### src/rtl/jtsdram_pkg.sv
// Shared types and constants for the SDRAM read checker: FSM states,
// LFSR seed/taps and the WAIT watchdog limit.
package jtsdram_pkg;

  typedef enum logic [2:0] {
    IDLE = 3'd0,
    ADDR = 3'd1,
    REQ  = 3'd2,
    WAIT = 3'd3,
    DONE = 3'd4
  } state_t;

  localparam logic [21:0] LFSR_SEED   = 22'h00_0001;
  localparam int          LFSR_TAP_HI = 21;
  localparam int          LFSR_TAP_LO = 20;
  localparam logic [7:0]  TIMEOUT_MAX = 8'd255;

  // Fibonacci shift-left step; the seed is non-zero so the all-zero lock-up state is never reached
  function automatic logic [21:0] lfsr_next(input logic [21:0] a);
    return {a[20:0], a[LFSR_TAP_HI] ^ a[LFSR_TAP_LO]};
  endfunction

endpackage

### src/rtl/jtsdram_addrgen.sv
// Address register for the read checker: linear or LFSR sequence,
// with the mode captured when the first address is loaded.
module jtsdram_addrgen
  import jtsdram_pkg::*;
(
  input  logic        clk,
  input  logic        rst_n,
  input  logic        i_load,
  input  logic        i_adv,
  input  logic        i_rnd,
  output logic [21:0] o_addr
);

  logic [21:0] r_addr;
  logic        r_mode;

  // Load picks the first address for the requested mode; advance steps it
  always_ff @(posedge clk or negedge rst_n) begin
    if (!rst_n) begin
      r_addr <= 22'd0;
      r_mode <= 1'b0;
    end else if (i_load) begin
      r_mode <= i_rnd;
      r_addr <= i_rnd ? LFSR_SEED : 22'd0;
    end else if (i_adv) begin
      r_addr <= r_mode ? lfsr_next(r_addr) : r_addr + 22'd1;
    end else begin
      r_addr <= r_addr;
    end
  end

  assign o_addr = r_addr;

endmodule

### src/rtl/jtsdram_rdcheck.sv
// SDRAM read-sequence generator and checker feeding jtsdram_shuffle.
// Optional WAIT watchdog enabled by defining JTSDRAM_TIMEOUT_EN.
module jtsdram_rdcheck
  import jtsdram_pkg::*;
#(
  parameter logic [21:0] LAST = 22'h3F_FFFF
) (
  input  logic        clk,
  input  logic        rst_n,
  input  logic        start,
  input  logic        rnd,
  output logic [21:0] addr,
  output logic [15:0] ref_raw,
  input  logic [15:0] ref_shf,
  output logic        rd,
  input  logic        ack,
  input  logic        rdy,
  input  logic [15:0] din,
  output logic        busy,
  output logic        done,
  output logic        bad,
  output logic [15:0] err_cnt
);

  state_t      r_state, w_next;
  logic        w_load, w_adv, w_check, w_fin, w_miss;
  logic [21:0] w_addr;
  logic [21:0] r_cnt;
  logic [15:0] r_ref_q, r_err_cnt;
  logic        r_bad, r_rd, r_busy, r_done;

  jtsdram_addrgen u_addrgen (
    .clk    (clk),
    .rst_n  (rst_n),
    .i_load (w_load),
    .i_adv  (w_adv),
    .i_rnd  (rnd),
    .o_addr (w_addr)
  );

  assign addr    = w_addr;
  assign ref_raw = w_addr[15:0] ^ {10'd0, w_addr[21:16]};

`ifdef JTSDRAM_TIMEOUT_EN
  logic [7:0] r_wdog;
  logic       w_tmo;

  assign w_tmo  = (r_state == WAIT) && !rdy && (r_wdog == TIMEOUT_MAX);
  assign w_fin  = rdy || w_tmo;
  // A timed-out read has no data to compare and always counts as a miss
  assign w_miss = rdy ? (din != r_ref_q) : 1'b1;

  // Watchdog: cleared on entry to WAIT, counts WAIT cycles without data
  always_ff @(posedge clk or negedge rst_n) begin
    if (!rst_n) begin
      r_wdog <= 8'd0;
    end else if (r_state != WAIT) begin
      r_wdog <= 8'd0;
    end else if (!rdy && (r_wdog != TIMEOUT_MAX)) begin
      r_wdog <= r_wdog + 8'd1;
    end else begin
      r_wdog <= r_wdog;
    end
  end
`else
  assign w_fin  = rdy;
  assign w_miss = (din != r_ref_q);
`endif

  // State register
  always_ff @(posedge clk or negedge rst_n) begin
    if (!rst_n) r_state <= IDLE;
    else        r_state <= w_next;
  end

  // Next-state logic and per-cycle strobes
  always_comb begin
    w_next  = r_state;
    w_load  = 1'b0;
    w_adv   = 1'b0;
    w_check = 1'b0;
    case (r_state)
      IDLE: begin
        if (start) begin
          w_load = 1'b1;
          w_next = ADDR;
        end else begin
          w_next = IDLE;
        end
      end
      ADDR: w_next = REQ;
      REQ: begin
        if (ack) w_next = WAIT;
        else     w_next = REQ;
      end
      WAIT: begin
        if (w_fin) begin
          w_check = 1'b1;
          if (r_cnt == LAST) begin
            w_next = DONE;
          end else begin
            w_adv  = 1'b1;
            w_next = ADDR;
          end
        end else begin
          w_next = WAIT;
        end
      end
      DONE:    w_next = IDLE;
      default: w_next = IDLE;
    endcase
  end

  // Datapath: reference capture, read counter and error accumulation
  always_ff @(posedge clk or negedge rst_n) begin
    if (!rst_n) begin
      r_ref_q   <= 16'd0;
      r_cnt     <= 22'd0;
      r_bad     <= 1'b0;
      r_err_cnt <= 16'd0;
    end else begin
      if (r_state == ADDR) r_ref_q <= ref_shf;
      else                 r_ref_q <= r_ref_q;

      if (w_load)     r_cnt <= 22'd0;
      else if (w_adv) r_cnt <= r_cnt + 22'd1;
      else            r_cnt <= r_cnt;

      if (w_load) begin
        r_bad     <= 1'b0;
        r_err_cnt <= 16'd0;
      end else if (w_check && w_miss) begin
        r_bad     <= 1'b1;
        r_err_cnt <= (r_err_cnt == 16'hFFFF) ? r_err_cnt : r_err_cnt + 16'd1;
      end else begin
        r_bad     <= r_bad;
        r_err_cnt <= r_err_cnt;
      end
    end
  end

  // Control outputs registered from the next state so they track the state register
  always_ff @(posedge clk or negedge rst_n) begin
    if (!rst_n) begin
      r_rd   <= 1'b0;
      r_busy <= 1'b0;
      r_done <= 1'b0;
    end else begin
      r_rd   <= (w_next == REQ);
      r_busy <= (w_next != IDLE);
      r_done <= (w_next == DONE);
    end
  end

  assign rd      = r_rd;
  assign busy    = r_busy;
  assign done    = r_done;
  assign bad     = r_bad;
  assign err_cnt = r_err_cnt;

endmodule

### config.mk
export PLATFORM = ihp-sg13g2
export DESIGN_NAME = jtsdram_rdcheck
export DESIGN_NICKNAME = d
export VERILOG_FILES = /design/src/rtl/jtsdram_pkg.sv /design/src/rtl/jtsdram_addrgen.sv /design/src/rtl/jtsdram_rdcheck.sv
export SDC_FILE = /design/constraint.sdc
export NUM_CORES = 1
export LEC_CHECK = 0
export ABC_AREA = 1
export BUFFER_PORTS_ARGS = -buffer_cell sg13g2_buf_2
export CORE_ASPECT_RATIO = 0.6
export CORE_MARGIN = 30
export CORE_UTILIZATION = 41
export CTS_CLUSTER_DIAMETER = 120
export DETAILED_ROUTE_END_ITERATION = 6
export HOLD_SLACK_MARGIN = 0.12
export SYNTH_ARGS = -nofsm -noshare
export SYNTH_HDL_FRONTEND = slang
export SYNTH_HIERARCHICAL = 1
export SYNTH_SLANG_ARGS = --single-unit
### constraint.sdc
create_clock -name clk -period 3.15 [get_ports clk]
set_clock_uncertainty 0.05 [all_clocks]
set_input_delay 0.315 -clock clk [delete_from_list [all_inputs] [get_ports clk]]
set_output_delay 0.315 -clock clk [all_outputs]
set_load 0.05 [all_outputs]
# [Word-level counts from Yosys, hierarchy flattened]
# Cells that the tools add are included.
# Widths: inputs -> output; s select.
[word_totals] regBits=84 in_bits=38 output_inout_bits=58 wordCells=53
[classes] add_sub_neg=3 n_eq_ne=9 n_mux=23 n_bitwise=2 reduce_logical=6
[ops] op="$mux 22" count=5
[ops] op="$mux 16" count=3
[ops] op="$add 22x1->22 const B" count=2
[ops] op="$eq 22x22->1 const B" count=1
[ops] op="$add 16x1->16 const B" count=1
[ops] op="$eq 16x16->1 const B" count=1
[ops] op="$ne 16x16->1" count=1
[ops] op="$xor 16x6->16" count=1
[ops] op="$mux 1" count=12
[ops] op="$pmux 3 s4" count=1
[ops] op="$eq 3x2->1 const B" count=3
[ops] op="$mux 3" count=2
[ops] op="$reduce_bool 2->1" count=2
[ops] op="$eq 3x1->1 const B" count=1
[ops] op="$eq 3x3->1 const B" count=1
[ops] op="$logic_not 3->1" count=1
[ops] op="$reduce_bool 3->1" count=1
[ops] op="$ne 2x1->1 const B" count=1
[ops] op="$reduce_and 2->1" count=1
[ops] op="$logic_and 1x1->1" count=1
[ops] op="$xor 1x1->1" count=1

# [Depth between registers and ports, before layout]
# Gate-level depths: netlist of the first run.
[logic_depth] ltp_word=6 ltp_mapped=19 depth_no_buf=17

# [Cells and area by module]
# The synthesis of the first run kept the hierarchy.
[by_module_without_submodules] module="jtsdram_rdcheck" n_inst=1 cells_per_inst=339 area_each_um2=5601.1
[by_module_without_submodules] module="jtsdram_addrgen" n_inst=1 cells_per_inst=194 area_each_um2=2623.5

# [Worst setup path after synthesis of the first run]
# OpenSTA, ideal clock, no wires.
[synth_timing] kind="reg2reg" from="reg r_cnt[1]" to="reg u_addrgen.r_addr[21], in the netlist u_addrgen/o_addr[21]" setup_time_ns=0.120 arrival_time_ns=2.359 required_time_ns=2.980 slack_ns=0.621 stages_incl_launch_ff=20 synth_period_minus_slack_ns=2.529 path_cell_list="dfrbpq_1 nand2_2 nor3_2 nand4_1 nor3_2 nand4_1 nor3_2 nand4_1 nor3_2 nand3_1 buf_4 nand2_2 inv_2 nor2_1 nor2_1 inv_1 buf_8 a21oi_1 nand2_1 nand2_1"
[synth_via] elab_chain_len=5
[synth_rtl] item="start, declared" line="jtsdram_rdcheck.sv:28" text="logic [21:0] r_cnt;"
[synth_rtl] item="start signal, assigned" line="jtsdram_rdcheck.sv:126" text="else if (w_adv) r_cnt <= r_cnt + 22'd1;"
[synth_rtl] item="start signal, assigned" line="jtsdram_rdcheck.sv:127" text="else r_cnt <= r_cnt;"
[synth_rtl] item="$eq 22x22->1" line="jtsdram_rdcheck.sv:99" text="if (r_cnt == LAST) begin"
[synth_rtl] item="$mux 1" line="jtsdram_rdcheck.sv:99"
[synth_rtl] item="$mux 1" line="jtsdram_rdcheck.sv:97" text="if (w_fin) begin"
[synth_rtl] item="$mux 1" line="jtsdram_rdcheck.sv:82" text="case (r_state)"
[synth_rtl] item="net w_adv" line="jtsdram_rdcheck.sv:26" text="logic w_load, w_adv, w_check, w_fin, w_miss;"
[synth_rtl] item="$reduce_bool 2->1 (no line)"
[synth_rtl] item="end signal, assigned" line="jtsdram_addrgen.sv:24" text="r_addr <= i_rnd ? LFSR_SEED : 22'd0;"
[synth_rtl] item="end signal, assigned" line="jtsdram_addrgen.sv:26" text="r_addr <= r_mode ? lfsr_next(r_addr) : r_addr + 22'd1;"
[synth_rtl] item="end signal, assigned" line="jtsdram_addrgen.sv:28" text="r_addr <= r_addr;"
[synth_rtl] item="end, declared" line="jtsdram_addrgen.sv:14" text="logic [21:0] r_addr;"
# The timed path passes the listed nets, and every way through them passes these cells.
# A chain may end at the register's enable or synchronous reset.

# [Final worst setup path of the first run]
[layout_timing] from="reg r_cnt[0]" to="reg u_addrgen.r_addr[17], in the netlist u_addrgen/o_addr[17]"
# Same word-level chain as after synthesis.

==> impl_metrics.env, run 1 <==
export IMPL_final_cells=675
export IMPL_ir_worst_vdd_v=0.00502
export IMPL_syn_area_um2=8220
export IMPL_routed_wl_mm=18.5
export IMPL_reg2reg_from="r_cnt[0]"
export IMPL_rows=28
export IMPL_synth_compound_area_frac=0.0887
export IMPL_final_common_cell="buf_2"
export IMPL_ys_warn_count=4
export IMPL_hp_class="input port to flip-flop"
export IMPL_globalRouteTotalUtil=0.0597
export IMPL_pin_count=96
export IMPL_slew_viol_final=0
export IMPL_synthToLayoutAreaGrowth_pct=21.1
export IMPL_cts_resized=0
export IMPL_wl_metal2_mm=9.51
export IMPL_place_congestion=0.556
export IMPL_drcViolationCount=0
export IMPL_syn_nets=571
export IMPL_arrival_ns=2.99
export IMPL_power_mw=4.55
export IMPL_fanout_violations=1
export IMPL_cts_sinks=83
export IMPL_initial_core_util=0.426
export IMPL_crit_path_max_fanout=7
export IMPL_fmax_ghz=0.349
export IMPL_synth_xor_area_frac=0.0600
export IMPL_drtIter0Drc=224
export IMPL_syn_area_per_cell_um2=15.4
export IMPL_synthMuxAreaShare=0.0353
export IMPL_dp_cells=642
export IMPL_cts_tree="done"
export IMPL_synth_top_area_share=0.494
export IMPL_synth_top_cells_by_area="dfrbpq_1, nand2_1, o21ai_1, xnor2_1, nor2_1"
export IMPL_ys_seq_elements=83
export IMPL_finalInstanceArea_um2=9960
export IMPL_leakagePower_nw=642
export IMPL_grt_pass1_wl_mm=28.3
export IMPL_root_buffer="buf_8"
export IMPL_ctsLongestPathBuffers=2
export IMPL_grt_max_degree=17
export IMPL_top_layer="Metal4"
export IMPL_run_status="complete, but fails checks"
export IMPL_metal4_length_um=230
export IMPL_port_buffers=95
export IMPL_antenna_cells=0
export IMPL_maxCapViolCount=0
export IMPL_coreArea_um2=19300
export IMPL_layout_common_cells="buf_2, nand2_1, dfrbpq_1"
export IMPL_synth_cell_types=27
export IMPL_period_needed_ns=2.86
export IMPL_cts_clk_slew_worst_paths_ns=0.03
export IMPL_synth_largest_area_cell="dfrbpq_1"
export IMPL_vias_per_cell=5.96
export IMPL_worstMarginPinSlew_ns=0.492
export IMPL_die_w_um=243
export IMPL_firstDrtPassIters=4
export IMPL_whs_path_depth=2
export IMPL_finalHoldViolCount=0
export IMPL_timing_rr_end="u_addrgen/o_addr[17]"
export IMPL_placed_area_um2=9110
export IMPL_final_core_util=0.516
export IMPL_numCtsBuffers=17
export IMPL_critical_path_required_ns=3.27
export IMPL_synth_comb_area_leader="simple AND/OR/NAND/NOR gates"
export IMPL_dr_wl_metal3_mm=8.80
export IMPL_finalSetupViolations=0
export IMPL_relSlewSlack=0.804
export IMPL_nNetsFinal=702
export IMPL_synth_ff_type="dfrbpq_1"
export IMPL_crit_path_start_kind="flip-flop"
export IMPL_drive_gt1_frac=0.191
export IMPL_die_y_um=170
export IMPL_finalCritPeriodShare=0.909
export IMPL_grt_pass1_vias=4165
export IMPL_vias=4026
export IMPL_cts_htree_levels=4
export IMPL_yosysSeqAreaShare=0.494
export IMPL_antenna_found_initial=0
export IMPL_violations="fanout limit"
export IMPL_clk_latency_ns=0.30
export IMPL_wire_per_inst_um=27.5
export IMPL_nWellTaps=0
export IMPL_critPathCaptureType="flip-flop"
export IMPL_worstSetupPathType="flip-flop to flip-flop"
export IMPL_rsz0062_at_grt="false"
export IMPL_netlist_instances=533
export IMPL_dp_hpwl_mm=15.0
export IMPL_rrSetupSlack_ns=0.29
export IMPL_dieArea_um2=41200
export IMPL_power_density_nw_per_um2=456
export IMPL_grt_overflow=0
export IMPL_timing_setup_tns_ns=0
export IMPL_synth_simple_gate_area_frac=0.251
export IMPL_ant_nets=0
export IMPL_holdPathEnd="r_ref_q[1]"
export IMPL_holdCritStartpoint="ref_shf[1]"
export IMPL_worst_r2r_path_depth=20
[where the power goes]
part	internal, mW	switching, mW
Clock	0.772	0.348
Combinational	0.477	0.943
Sequential	1.82	0.187
Total	3.07	1.48
[routing by layer]
metal	vias to the layer above	global-route usage
Metal1	2099	-
Metal4	0	0
Metal2	1844	0.140
Metal3	83	0.102
Metal5	-	0
[flip-flops by register name, indices dropped and copies added (netlist names)]
| register | flops |
|---|---|
| r_ref_q | 16 |
| rd | 1 |
| busy | 1 |
| r_cnt | 22 |
| r_state | 2 |
| done | 1 |
| u_addrgen/o_addr | 22 |
| err_cnt | 16 |
| bad | 1 |
| u_addrgen/r_mode | 1 |
[final cells by class]
| type | count | area, µm² |
|---|---|---|
| Clock buffer | 17 | 749 |
| Clock inverter | 13 | 70.8 |
| Fill cell | 1110 | 9340 |
| Inverter | 58 | 321 |
| Multi-Input combinational cell | 367 | 3580 |
| Sequential cell | 83 | 4070 |
| Timing Repair Buffer | 137 | 1180 |
[timing repair]
action                                  CTS  global route
hold buffers                              0             0
setup buffers                             0             3
endpoints found under the setup margin    0            18
[synth_stat cells (2+ instances only)]
cell type	n
nand3_1	33
nand2b_1	12
nand2_2	3
nor2b_1	6
dfrbpq_1	83
xor2_1	9
a21oi_1	22
a22oi_1	4
nand2_1	88
nand4_1	26
inv_2	3
a221oi_1	2
nor2_1	46
buf_4	2
buf_1	19
o21ai_1	42
nand3b_1	3
inv_1	55
a21o_1	6
mux2_1	16
xnor2_1	25
and2_1	3
buf_8	4
nor3_1	12
nor3_2	7
[worst max-delay path, stage by stage, from the launching register on]
cell      delay, ns
dfrbpq_1       0.20
nand2_2        0.11
nor3_2         0.13
nand4_1        0.17
buf_2          0.13
nor3_2         0.12
nand4_1        0.26
nor3_2         0.18
nand4_1        0.15
buf_4          0.12
nor3_2         0.13
nand3_1        0.15
nand2_2        0.10
inv_2          0.07
nor2_1         0.08
nor2_1         0.11
inv_1          0.17
buf_2          0.18
a21oi_1        0.05
nand2_1        0.05
o21ai_1        0.04
[stage by stage]
step | setup slack, ns | hold WS [ns]
6_report | 0.286 | 0.161
5_1_grt | 0.0101 | 0.130
4_1_cts | 0.181 | 0.137
3_5_place_dp | 0.220 | 0.240
3_3_place_gp | 0.471 | 0.232
2_1_floorplan | 0.621 | 0.212
[worst max path at each step]
stage,cells after the start,from,slack (ns),to
2_1_floorplan,19,r_cnt[1],0.62,u_addrgen/o_addr[21]
3_3_place_gp,18,r_cnt[1],0.47,u_addrgen/o_addr[19]
3_5_place_dp,18,r_cnt[0],0.22,u_addrgen/o_addr[20]
4_1_cts,18,r_cnt[1],0.18,u_addrgen/o_addr[17]
5_1_grt,18,r_cnt[0],0.01,u_addrgen/o_addr[6]
6_report,20,r_cnt[0],0.29,u_addrgen/o_addr[17]
[logic make-up (layout without fill, tap and decap cells)]
logic type             Yosys count  after routing
AO/OA/AOI/OAI                   76             76
XOR/XNOR                        34             34
buffers and inverters           83            225
flip-flops                      83             83
multiplexers                    16             16
AND/OR/NAND/NOR                241            241
Note: power is estimated with default switching activity, not from simulation.
==> run 2, diff against run 1 <==
- ABC_AREA: 1 -> not set
==> impl_metrics.env, run 2 <==
export IMPL_busiest_layer="Metal2"
export IMPL_metal4_usage=0.00207
export IMPL_nWellTaps=0
export IMPL_violations="fanout limit"
export IMPL_crit_buf_inv=2
export IMPL_finalSetupViolations=0
export IMPL_antenna_cells=0
export IMPL_ir_worst_vdd_v=0.00373
export IMPL_nFillCells=1203
export IMPL_drcViolationCount=0
export IMPL_timing_setup_tns_ns=0
export IMPL_netlist_instances=542
export IMPL_arrival_ns=2.25
export IMPL_layout_common_cells="buf_2, dfrbpq_1, buf_1"
export IMPL_yosysMostFrequentCell="dfrbpq_1"
export IMPL_grt_pass1_vias=4700
export IMPL_initial_core_util=0.426
export IMPL_cts_htree_levels=4
export IMPL_syn_area_per_cell_um2=16.2
export IMPL_grt_use_metal2=0.144
export IMPL_pin_count=96
export IMPL_ys_seq_elements=83
export IMPL_postCtsHoldBufs=0
export IMPL_ctsLongestPathBuffers=2
export IMPL_worst_r2r_path_depth=8
export IMPL_synth_cell_types=35
export IMPL_finalHoldViolCount=0
export IMPL_fanout_violations=1
export IMPL_rrSetupSlack_ns=1.03
export IMPL_numCtsBuffers=17
export IMPL_syn_area_um2=8800
export IMPL_synth_largest_area_cell="dfrbpq_1"
export IMPL_reg2reg_from="r_state[1]"
export IMPL_clk_latency_ns=0.29
export IMPL_slew_viol_final=0
export IMPL_firstDrtPassIters=4
export IMPL_path_cells="nand2_1 > or2_1 > a21oi_1 > buf_1 > buf_1 > nand2_1 > a221oi_1 > a21o_1"
export IMPL_dieArea_um2=43200
export IMPL_dp_hpwl_mm=16.1
export IMPL_period_needed_ns=2.12
export IMPL_place_congestion=0.523
export IMPL_path_depth=8
export IMPL_run_status="complete, but fails checks"
export IMPL_cts_tree="done"
export IMPL_leakagePower_nw=692
export IMPL_synth_top_cells_by_area="dfrbpq_1, mux2_1, a21oi_1, o21ai_1, xor2_1"
export IMPL_critPathCaptureType="flip-flop"
export IMPL_cts_resized=0
export IMPL_critical_path_required_ns=3.28
export IMPL_yosysSeqAreaShare=0.462
export IMPL_nNetsFinal=706
export IMPL_fmax_ghz=0.471
export IMPL_vias=4443
export IMPL_cts_clk_slew_worst_paths_ns=0.03
export IMPL_relSlewSlack=0.821
export IMPL_cp_slowest_stage_delay_ns=0.30
export IMPL_rsz0062_at_grt="false"
export IMPL_final_common_cell="buf_2"
export IMPL_die_w_um=249
export IMPL_ys_warn_count=4
export IMPL_cts_sinks=83
export IMPL_globalRouteTotalUtil=0.0625
export IMPL_syn_nets=580
export IMPL_root_buffer="buf_8"
export IMPL_hp_class="input port to flip-flop"
export IMPL_vias_per_cell=6.54
export IMPL_grt_pass1_wl_mm=31.6
export IMPL_ant_nets=0
export IMPL_crit_path_max_fanout=8
export IMPL_grt_use_metal3=0.107
export IMPL_grt_overflow=0
export IMPL_grt_max_degree=17
export IMPL_cts_setup_buffers=0
export IMPL_drive_gt1_frac=0.186
export IMPL_synth_ff_type="dfrbpq_1"
export IMPL_synthToLayoutAreaGrowth_pct=19.4
export IMPL_maxCapViolCount=0
export IMPL_crit_slowest_cell="a21oi_1"
export IMPL_die_y_um=173
export IMPL_crit_family="simple AND/OR/NAND/NOR gates"
export IMPL_holdPathEnd="r_ref_q[14]"
export IMPL_rows=29
export IMPL_whs_path_depth=2
export IMPL_power_mw=4.35
export IMPL_wire_per_inst_um=30.0
export IMPL_routed_wl_mm=20.4
export IMPL_coreArea_um2=20700
export IMPL_drtIter0Drc=237
export IMPL_crit_path_start_kind="flip-flop"
export IMPL_timing_rr_end="u_addrgen/o_addr[17]"
export IMPL_worstMarginPinSlew_ns=0.449
export IMPL_synthTopCellsByCount="dfrbpq_1, a21oi_1, o21ai_1"
export IMPL_power_density_nw_per_um2=414
export IMPL_port_buffers=95
export IMPL_antenna_found_initial=0
export IMPL_worstSetupPathType="flip-flop to flip-flop"
export IMPL_holdCritStartpoint="ref_shf[14]"
export IMPL_finalCritPeriodShare=0.674
export IMPL_synth_top_area_share=0.462
-- run 2: per-stage QoR --
stage	setup WS, ns	instance area, µm²	hold slack, ns	cells	utilization
6_report	1.03	10500	0.159	679	0.508
3_5_place_dp	0.936	9690	0.229	649	0.469
4_1_cts	1.06	10500	0.127	679	0.508
3_3_place_gp	1.11	9690	0.224	649	0.469
5_1_grt	0.841	10500	0.128	679	0.508
2_1_floorplan	1.46	8800	0.223	542	-
-- run 2: metal layers --
metal   wire length (µm)  share of wire
Metal2             10400           0.51
Metal4               318          0.016
Metal5                 0              0
Metal3              9600           0.47
-- run 2: kinds of logic (layout without fill, tap and decap cells) --
group / after synthesis / after routing / share of synthesized area
simple gates: 232 / 232 / 0.257
xor+xnor: 29 / 29 / 0.0478
flops: 83 / 83 / 0.462
compound gates: 114 / 114 / 0.127
mux: 28 / 28 / 0.0577
buf+inv: 56 / 193 / 0.0489
-- run 2: layout make-up --
class / count / area (µm²) / share of cell area
repair buffers: 143 / 1210 / 0.115
clock inverters: 13 / 70.8 / 0.00673
inverters: 20 / 111 / 0.0105
flip-flops and latches: 83 / 4070 / 0.387
clock buffers: 17 / 749 / 0.0713
multi-input cells: 403 / 4300 / 0.409
-- run 2: worst max-delay path by stage --
stage,start,end,slack (ns)
floorplan,done,u_addrgen/o_addr[8],1.46
CTS,r_state[1],u_addrgen/o_addr[8],1.06
global route,r_state[1],u_addrgen/o_addr[0],0.84
finish,r_state[1],u_addrgen/o_addr[17],1.03
detailed placement,rdy,u_addrgen/o_addr[17],0.94
global placement,rdy,u_addrgen/o_addr[5],1.11
-- run 2: power by group --
part	switching, mW	internal, mW
sequential	0.163	1.80
clock	0.359	0.772
combinational	0.809	0.446
-- run 2: worst register-to-register path, delay by kind of cell (launching register included) --
family                 cells  stage delay [ns]
DFF                        1             0.24
AOI/OAI and AO/OA          3             0.65
and+or+nand+nor            3             0.67
buffers and inverters      2             0.41
